[src/rtl/ram_fifo_ctrl_pkg.sv]
// Shared constants and types for the RAM-backed show-ahead FIFO controller.
package ram_fifo_ctrl_pkg;

   localparam int FIFO_DATA_W = 4;
   localparam int FIFO_ADDR_W = 2;
   localparam int FIFO_DEPTH  = 4;

   // RAM rdwr encoding: writes commit on the clock edge, reads are combinational.
   localparam logic RAM_RD = 1'b1;
   localparam logic RAM_WR = 1'b0;

   // One RAM-port use per cycle; listed in arbitration priority order.
   typedef enum logic [1:0] {
      MODE_IDLE,
      MODE_READ,
      MODE_BYPASS,
      MODE_WRITE
   } mode_e;

endpackage

[src/rtl/ram_fifo_ctrl.sv]
// Turns a single-port RAM into a DEPTH+1 show-ahead FIFO: the RAM holds the
// tail, a 1-entry output register holds the head. Head prefetch reads take
// priority over writes; a push into an empty FIFO bypasses the RAM entirely.
module ram_fifo_ctrl
   import ram_fifo_ctrl_pkg::*;
#(
   parameter int DATA_W = FIFO_DATA_W,
   parameter int ADDR_W = FIFO_ADDR_W,
   parameter int DEPTH  = FIFO_DEPTH
) (
   input  logic                          clk,
   input  logic                          rst_n,
   input  logic                          wr_valid,
   input  logic [DATA_W-1:0]             wr_data,
   output logic                          wr_ready,
   output logic                          rd_valid,
   output logic [DATA_W-1:0]             rd_data,
   input  logic                          rd_ready,
   output logic [$clog2(DEPTH+2)-1:0]    count,
   output logic                          full,
   output logic                          empty,
   output logic [DATA_W-1:0]             ram_data_in,
   output logic [ADDR_W-1:0]             ram_ad_in,
   output logic                          ram_en,
   output logic                          ram_rdwr,
   input  logic [DATA_W-1:0]             ram_data_out
);

   localparam int CNT_W = $clog2(DEPTH+2);

   logic [ADDR_W-1:0] wp, rp;
   logic [CNT_W-1:0]  ram_cnt;
   logic              pop, slot_free, prefetch, push, bypass;
   mode_e             mode;

   // Handshake decode and single-port arbitration.
   always_comb begin
      pop       = rd_valid & rd_ready;
      slot_free = ~rd_valid | pop;
      prefetch  = slot_free & (ram_cnt != '0);
      // Depends on rd_ready but never on wr_valid, so no comb loop with the producer.
      wr_ready  = ~prefetch & (ram_cnt != CNT_W'(DEPTH));
      push      = wr_valid & wr_ready;
      bypass    = push & slot_free & (ram_cnt == '0);

      mode = MODE_IDLE;
      if (prefetch)    mode = MODE_READ;
      else if (bypass) mode = MODE_BYPASS;
      else if (push)   mode = MODE_WRITE;

      ram_data_in = wr_data;
      ram_en      = 1'b0;
      ram_rdwr    = RAM_RD;
      ram_ad_in   = rp;
      case (mode)
         MODE_READ: begin
            ram_en = 1'b1;
         end
         MODE_WRITE: begin
            ram_en    = 1'b1;
            ram_rdwr  = RAM_WR;
            ram_ad_in = wp;
         end
         default: ;
      endcase
   end

   // Pointer, RAM occupancy and output-register update.
   always_ff @(posedge clk or negedge rst_n) begin
      if (!rst_n) begin
         wp       <= '0;
         rp       <= '0;
         ram_cnt  <= '0;
         rd_valid <= 1'b0;
         rd_data  <= '0;
      end else begin
         // A pop empties the slot unless a refill below lands in the same edge.
         if (pop) rd_valid <= 1'b0;
         case (mode)
            MODE_READ: begin
               rd_data  <= ram_data_out;
               rd_valid <= 1'b1;
               rp       <= (rp == ADDR_W'(DEPTH-1)) ? '0 : rp + 1'b1;
               ram_cnt  <= ram_cnt - 1'b1;
            end
            MODE_BYPASS: begin
               rd_data  <= wr_data;
               rd_valid <= 1'b1;
            end
            MODE_WRITE: begin
               wp      <= (wp == ADDR_W'(DEPTH-1)) ? '0 : wp + 1'b1;
               ram_cnt <= ram_cnt + 1'b1;
            end
            default: ;
         endcase
      end
   end

   // The head register is always filled before the RAM, so empty == ~rd_valid.
   always_comb begin
      count = ram_cnt + {{(CNT_W-1){1'b0}}, rd_valid};
      full  = (count == CNT_W'(DEPTH+1));
      empty = ~rd_valid;
   end

endmodule

[config.mk]
export PLATFORM = ihp-sg13g2
export DESIGN_NAME = ram_fifo_ctrl
export DESIGN_NICKNAME = d
export VERILOG_FILES = /design/src/rtl/ram_fifo_ctrl_pkg.sv /design/src/rtl/ram_fifo_ctrl.sv
export SDC_FILE = /design/constraint.sdc
export NUM_CORES = 1
export LEC_CHECK = 0
export BUFFER_PORTS_ARGS = -buffer_cell sg13g2_buf_2
export CORE_MARGIN = 25
export CORE_UTILIZATION = 25
export DETAILED_ROUTE_END_ITERATION = 7
export SLEW_MARGIN = 25
export SYNTH_ARGS = -nofsm -noshare
export SYNTH_HDL_FRONTEND = slang
export SYNTH_SLANG_ARGS = --single-unit
export TNS_END_PERCENT = 5
[constraint.sdc]
create_clock -name clk -period 1.1 [get_ports clk]
set_input_delay 0.22 -clock clk [delete_from_list [all_inputs] [get_ports clk]]
set_output_delay 0.22 -clock clk [all_outputs]
set_load 0.005 [all_outputs]
* Word level (Yosys, flattened, before mapping)
Index checks and enable logic that the tools add are counted.
** Cells by class
- Equal/unequal tests :: 7
- Muxes and demuxes :: 12
- Reduce and logical (&&, ||, !) cells :: 7
- $add $sub $neg :: 5
- Bitwise gates (word level) :: 9
** Operator list (number)
- 2-bit two-way mux :: 6
- 2-bit equality test (second input constant) :: 4
- 4-bit one-hot mux with 2 select lines :: 1
- 1-bit bitwise AND :: 6
- 3-bit one-hot mux with 2 select lines :: 1
- 2-bit nonzero test :: 3
- 2-bit by 1-bit adder with 2-bit output (second input constant) :: 2
- 1-bit two-way mux :: 4
- 2-bit OR reduction :: 2
- 3-bit by 1-bit adder with 3-bit output :: 1
- 3-bit by 1-bit adder with 3-bit output (second input constant) :: 1
- 3-bit equality test (second input constant) :: 1
- 3-bit zero test :: 1
- 3-bit inequality test (second input constant) :: 1
- 3-bit nonzero test :: 1
- 3-bit by 1-bit subtractor with 3-bit output (second input constant) :: 1
- 2-bit by 1-bit equality test with 1-bit output (second input constant) :: 1
- 1-bit inverter :: 2
- 1-bit OR :: 1
** Storage, ports and cells
- Bits in registers :: 12
- Output and inout port bits :: 19
- Input bits :: 12
- Logic and storage cells :: 45

* Longest topological paths before layout
Gate-level depths: netlist (run 1).
- Depth after elaboration :: 13
- Mapped depth :: 5
- Depth with buffers taken out :: 4

* Least setup slack after synthesis (run 1)
No wires, ideal clock.
- Kind :: reg-to-output
- From :: register rd_valid
- To :: output port ram_ad_in[1]
- Data required time :: 0.880 ns
- Buffers on the path :: 0
- Path slack :: 0.179 ns
- Cell stages (with the launch flop) :: 4
- Arrival time :: 0.701 ns
- Cell sequence :: dfrbpq_1 > nand3b_1 > a21oi_2 > mux2_1
** On the way
- Longest elaborated chain between the ends :: 12
- Elaborated cells on any way between the ends :: 14
- Classes of those cells :: 1 x eq/ne; 4 x mux; 9 x bitwise
** Ends and longest elaborated chain
- start, declared :: RTL line ram_fifo_ctrl.sv:16 : output logic rd_valid,
- start signal, assigned :: RTL line ram_fifo_ctrl.sv:74 : rd_valid <= 1'b0;
- start signal, assigned :: RTL line ram_fifo_ctrl.sv:78 : if (pop) rd_valid <= 1'b0;
- start signal, assigned :: RTL line ram_fifo_ctrl.sv:82 : rd_valid <= 1'b1;
- 1-bit bitwise AND or 1-bit inverter (tied branches) :: RTL line ram_fifo_ctrl.sv:38, ram_fifo_ctrl.sv:39
- 1-bit OR * :: RTL line ram_fifo_ctrl.sv:39 : slot_free = ~rd_valid | pop;
- 1-bit bitwise AND :: RTL line ram_fifo_ctrl.sv:40 : prefetch = slot_free & (ram_cnt != '0);
- 1-bit inverter :: RTL line ram_fifo_ctrl.sv:42 : wr_ready = ~prefetch & (ram_cnt != CNT_W'(DEPTH));
- 1-bit bitwise AND :: RTL line ram_fifo_ctrl.sv:42
- 1-bit bitwise AND :: RTL line ram_fifo_ctrl.sv:43 : push = wr_valid & wr_ready;
- 1-bit bitwise AND (2 in series) :: RTL line ram_fifo_ctrl.sv:44 : bypass = push & slot_free & (ram_cnt == '0);
- 2-bit two-way mux :: RTL line ram_fifo_ctrl.sv:48 : else if (bypass) mode = MODE_BYPASS;
- 2-bit two-way mux * :: RTL line ram_fifo_ctrl.sv:47 : if (prefetch) mode = MODE_READ;
- 2-bit equality test * :: RTL line ram_fifo_ctrl.sv:55 : case (mode)
- 2-bit two-way mux * :: RTL line ram_fifo_ctrl.sv:55
- end, declared :: RTL line ram_fifo_ctrl.sv:23 : output logic [ADDR_W-1:0] ram_ad_in,
Mark *: on every way between the ends. The rest lies on a longest branch, timed or not.

* Worst setup path after layout (run 1)
- From :: register rd_valid
- To :: output port ram_en
** On the way
- Longest elaborated chain between the ends :: 13
- Elaborated cells on any way between the ends :: 16
- Classes of those cells :: 2 x eq/ne; 4 x mux; 9 x bitwise; 1 x reduce/logical
** Ends and longest elaborated chain
- 1-bit bitwise AND or 1-bit inverter (tied branches) :: RTL line ram_fifo_ctrl.sv:38, ram_fifo_ctrl.sv:39
- 1-bit OR * :: RTL line ram_fifo_ctrl.sv:39
- 1-bit bitwise AND :: RTL line ram_fifo_ctrl.sv:40
- 1-bit inverter :: RTL line ram_fifo_ctrl.sv:42
- 1-bit bitwise AND :: RTL line ram_fifo_ctrl.sv:42
- 1-bit bitwise AND :: RTL line ram_fifo_ctrl.sv:43
- 1-bit bitwise AND (2 in series) :: RTL line ram_fifo_ctrl.sv:44
- 2-bit two-way mux :: RTL line ram_fifo_ctrl.sv:48
- 2-bit two-way mux * :: RTL line ram_fifo_ctrl.sv:47
- 2-bit equality test or 2-bit by 1-bit equality test with 1-bit output (tied branches) :: RTL line ram_fifo_ctrl.sv:55
- 2-bit OR reduction (no line) *
- 1-bit two-way mux * :: RTL line ram_fifo_ctrl.sv:55
- end, declared :: RTL line ram_fifo_ctrl.sv:24 : output logic ram_en,
Marks and branches as above.

==> results.toml, run 1 <==
[floorplanning]
core_area_um2 = 5270
die_area_um2 = 15400
chipHeight_um = 124
die_w_um = 124
rows = 19
ios = 31
start_util = 0.260
taps = 0

[yosys]
synth_area_um2 = 1370
yosysSeqAreaShare = 0.428
synth_top_area_share = 0.428
yosysWarnings = 1
ys_types = 25
synth_fp_nets = 96
synthCells = 84
ys_top_cells_by_area = "dfrbpq_1 43%, xnor2_1 6.3%, a22oi_1 4.7%"
ys_ff_latch = 12
syn_avg_cell_area_um2 = 16.4
yosys.area.top_type = "dfrbpq_1"

[routing]
ant_nets = 0
metal4RoutedLength_um = 20
wl_per_cell_um = 24.0
route.detailed.drc = 0
dr_total_vias = 663
wl_mm = 3.04
wl_metal2_mm = 1.58
top_layer = "Metal4"
metal3_length_mm = 1.45
firstDrtPassIters = 4
drt_iter0_markers = 51
viasPerCell = 5.22

[grt]
overflow = 0
grt_max_degree = 9
first_global_vias = 729
track_usage = 0.0279
antenna_found_initial = 0
grt_pass1_wl_mm = 4.74

[timing]
fmaxAchievable_ghz = 0.871
tightest_slew_ps = 231
fin_crit_sh = 1.04
rsz0062_at_grt = "true"
finalHoldViolations = 0
fin_skew_ps = 3.04
slew-limit-headroom = 0.908
setup_viol = 5
drv_fanout = 0
setup_ws_ps = -48.1
post-route-min-period_ps = 1150
final_max_slew_viol_count = 0

[finish]
multi_input_area_um2 = 610
n_antenna_cell = 0
ff_latch_area_um2 = 590
fin_util = 0.321
stdcell_count = 127
fill_cells = 357
nets = 141
layout-drive-gt1-share = 0.370
final_common_cell = "buf_2"
final_cell_mix = "33 x buf_2, 15 x buf_1, 11 x dfrbpq_1, 8 x inv_1, 7 x o21ai_1"
area_growth_pct = 23.4

[cts]
h-tree-depth = 1
clockRootBuffer = "buf_4"
clk_path_buf_depth = 2
cts_buffers = 3
tritoncts = "built"
clk_pin_slew_ps = 40
cts.sinks = 12
insertion_delay_ps = 170

[placement]
gp_congestion = 0.561
dp.cells = 116
portBuffers = 30
dp_hpwl_mm = 2.63
pre_cts_ws_ps = -5.17

[power]
ir_drop_mv = 11.5
p_total_w = 0.00195
power_density_nw_per_um2 = 1150
leakage_nw = 232

[run_status]
violations = "setup timing"
status = "finished with violations"

[critical_path]
arrival_ps = 930
endpoint_kind = "output port"
crit_fanout = 6
worstSetupPathType = "reg2out"
required_ps = 880
critPathLaunchType = "register"

[job]
cap_violations = 0

[min_path]
min_path_type = "in2async"
worst max-delay path, stage by stage (launching register included):
cell,delay [ps]
dfrbpq_2,200
buf_1,90
nor2b_2,180
xnor2_1,120
a22oi_1,80
buf_2,100
power by group:
part / switching, W / internal (W) / total (W)
registers: 0.0000873 / 0.000857 / 0.000944
logic: 0.000393 / 0.000428 / 0.000821
clock network: 0.0000875 / 0.000100 / 0.000188
total: 0.000567 / 0.00139 / 0.00195
per-layer routing:
metal / global-route usage / vias to the layer above
Metal1: - / 369
Metal2: 0.0685 / 290
Metal3: 0.0455 / 4
Metal4: 0 / 0
Metal5: 0 / -
stage by stage:
stage	area, µm²	hold WS [ps]	TNS, ps
floorplan	1370	256	0
global placement	1580	269	0
detailed placement	1580	277	-5.17
CTS	1690	253	-261
global route	1690	249	-726
finish	1690	256	-138
flip-flops by register name, summed over array words and instances, names as in the netlist:
signal and cells:
rd_data 4, ram_cnt 3, wp 2, rp 2, rd_valid 1
repair_timing:
action	CTS	global route
endpoints found under the setup margin	5	9
pin swaps	2	1
setup buffers	7	1
hold buffers	0	0
gates resized for setup	3	1
kinds of logic (layout without fill, tap and decap cells):
group	count (synthesis)	in the layout	synth area share
buffers and inverters	16	59	0.131
flip-flops	12	12	0.428
AND/OR/NAND/NOR	28	28	0.192
AO/OA/AOI/OAI	17	17	0.128
XOR/XNOR	9	9	0.0951
multiplexers	2	2	0.0264
path summary, 6_finish.rpt:
kind                         endpoint  startpoint  slack [ps]  depth (start not counted)
max                            ram_en    rd_valid         -50                          5
min                             wp[1]       rst_n         260                          1
max reg2reg                     wp[0]    rd_valid           0                          9
min reg2reg                     wp[1]       wp[1]         290                          1
max in group asynchronous  rd_data[1]       rst_n         650                          2
min in group clk                wp[1]       wp[1]         290                          1
cell usage after synthesis, drive strengths merged:
master	number
a21oi	3
buf	8
mux2	2
xnor2	6
or2	4
xor2	3
a221oi	1
nand2b	5
nor3	1
nand2	7
nor2	4
nor2b	3
inv	8
nand3	3
o21ai	7
a22oi	6
dfrbpq	12
nand3b	1
area by class of cell:
| cell class | instances | area share |
|---|---|---|
| clock buffers | 3 | 0.0257 |
| multi-input cells | 56 | 0.360 |
| inverters | 8 | 0.0257 |
| flip-flops and latches | 12 | 0.348 |
| repair buffers | 48 | 0.241 |
No activity file was read; power rests on OpenSTA's default activity.
==> run 2, diff against run 1 <==
--- a/config.mk
+++ b/config.mk
@@ -9,6 +9,7 @@
 export CORE_MARGIN = 25
 export CORE_UTILIZATION = 25
 export DETAILED_ROUTE_END_ITERATION = 7
+export MAX_ROUTING_LAYER = Metal4
 export SLEW_MARGIN = 25
 export SYNTH_ARGS = -nofsm -noshare
 export SYNTH_HDL_FRONTEND = slang
==> constraint.sdc (replaced) <==
create_clock -name clk -period 1.1 [get_ports clk]
set_input_delay 0.22 -clock clk [delete_from_list [all_inputs] [get_ports clk]]
set_output_delay 0.22 -clock clk [all_outputs]
set_load 0.05 [all_outputs]
==> run 2 against run 1 <==
  * The flow still finishes with violations (setup timing)
  * Combinational power increased by 73%
  * First-iteration DRC count decreased by 27%
  * Cell count increased by 0.79%
  * Sequential power decreased by 2%
  * Register-to-register slack improved by 100 ps
  * Worst hold slack improved by 1.8 ps
  * Clock power increased by 7%
  * Clock skew decreased by 1.9 ps
  * Fmax about the same
  * Via count increased by 0.15%
  * Critical path type unchanged
  * Largest cell class unchanged
  * Highest routed layer unchanged
==> results.toml, run 2 (synthesis results as in run 1) <==
[critical_path]
endpoint_kind = "output port"
reg2reg_from = "rd_valid"
crit_fanout = 4
arrival_ps = 930
critPathLaunchType = "register"
r2r_slack_ps = 100
worstSetupPathType = "reg2out"
r2r_end = "ram_cnt[2]"
required_ps = 880
r2r.worst_path.cells = 6
cp_cell_sequence = "nand3b_1, a21oi_2, mux2_1, buf_8"
crit_slowest_cell = "mux2_1"
slowest_delay_ps = 200

[floorplanning]
chipHeight_um = 124
rows = 19
taps = 0
ios = 31
die_area_um2 = 15400
core_area_um2 = 5270
die_w_um = 124
start_util = 0.260

[job]
cap_violations = 0

[timing]
slew-limit-headroom = 0.911
finalHoldViolations = 0
fmaxAchievable_ghz = 0.871
rsz0062_at_grt = "true"
fin_crit_sh = 1.04
tightest_slew_ps = 224
fin_skew_ps = 1.11
post-route-min-period_ps = 1150
setup_ws_ps = -48.1
whs_ps = 257
final_max_slew_viol_count = 0
setup_viol = 3
drv_fanout = 0

[finish]
largest_reg_flops = 4
reg_top3 = "rd_data (4), ram_cnt (3)"
top_register = "rd_data"
layout-drive-gt1-share = 0.406
fin_area_um2 = 1800
n_antenna_cell = 0
fin_util = 0.341
final_cell_mix = "29 x buf_2, 13 x buf_1, 10 x dfrbpq_1, 8 x inv_1, 7 x o21ai_1"
nets = 141
area_growth_pct = 30.8
final_common_cell = "buf_2"

[grt]
first_global_vias = 721
grt_pass1_wl_mm = 4.64
antenna_found_initial = 0
grt_use_metal4 = 0
use_metal2 = 0.0742
use_metal3 = 0.0391
top_usage_layer = "Metal2"
track_usage = 0.0379
grt_max_degree = 9
overflow = 0

[cts]
cts.sinks = 12
tritoncts = "built"
clockRootBuffer = "buf_4"
h-tree-depth = 1
clk_path_buf_depth = 2
insertion_delay_ps = 170
cts_buffers = 3
clk_pin_slew_ps = 50

[routing]
wl_per_cell_um = 23.5
firstDrtPassIters = 4
drt_iter0_markers = 37
viasPerCell = 5.19
route.detailed.drc = 0
wl_mm = 3.01
dr_total_vias = 664
ant_nets = 0

[power]
power_density_nw_per_um2 = 1420
p_total_w = 0.00255
ir_drop_mv = 6.41
leakage_nw = 226

[placement]
pre_cts_ws_ps = -46.4
dp_hpwl_mm = 2.64
place_area_um2 = 1620
gp_congestion = 0.705
portBuffers = 30

[run_status]
violations = "setup timing"
status = "finished with violations"

[min_path]
min_path_type = "in2async"
[run 2: cell types whose count changed in the layout (fill, tap and decap cells not counted)]
cell / delta
buf_2: -4
nor2b_2: +1
dfrbpq_1: -1
buf_1: -2
dfrbpq_2: +1
buf_8: +5
nor2b_1: -1
buf_4: +2
[run 2: worst max-delay path by stage]
stage | start | slack (ps) | end
4_1_cts | rd_valid | -70 | ram_ad_in[1]
6_report | rd_valid | -50 | ram_ad_in[1]
2_1_floorplan | rd_valid | -170 | full
3_5_place_dp | rd_ready | -50 | ram_ad_in[0]
5_1_grt | rd_valid | -100 | ram_ad_in[1]
3_3_place_gp | rd_ready | -50 | ram_ad_in[1]
[run 2: critical path, delay by kind of cell, from the launching register on]
family                 cells  cell delay, ps
and+or+nand+nor            1             130
DFF                        1             190
muxes                      1             200
buffers and inverters      1             100
AOI/OAI and AO/OA          1             140
[run 2: routing by layer]
metal	share of wire	vias to the layer above	routed length (µm)
Metal1	-	370	-
Metal2	0.59	288	1770
Metal3	0.40	6	1210
Metal4	0.010	0	30
Metal5	0	-	0
[run 2: where the power goes]
| group | internal, W | switching, W | total, W |
|---|---|---|---|
| Combinational | 0.000570 | 0.000848 | 0.00142 |
| Clock | 0.000111 | 0.0000915 | 0.000202 |
| Sequential | 0.000860 | 0.0000685 | 0.000928 |
| Total | 0.00154 | 0.00101 | 0.00255 |
[run 2: per-stage QoR]
step | TNS, ps | instances
6_report | -106 | 128
5_1_grt | -405 | 128
4_1_cts | -192 | 127
3_5_place_dp | -85.5 | 120
3_3_place_gp | -88.4 | 120
2_1_floorplan | -187 | 84
[run 2: final cells by class]
type	instances	area [µm²]
clock buffers	4	50.8
inverters	8	43.5
multi-input cells	56	613
flip-flops and latches	12	591
fillers	360	3480
repair buffers	48	497
[run 2: what timing repair did]
item / CTS / global route
gates resized for setup: 10 / 8
setup buffers: 3 / 1
hold buffers: 0 / 0
setup endpoints to repair: 6 / 7
pin swaps: 3 / 1
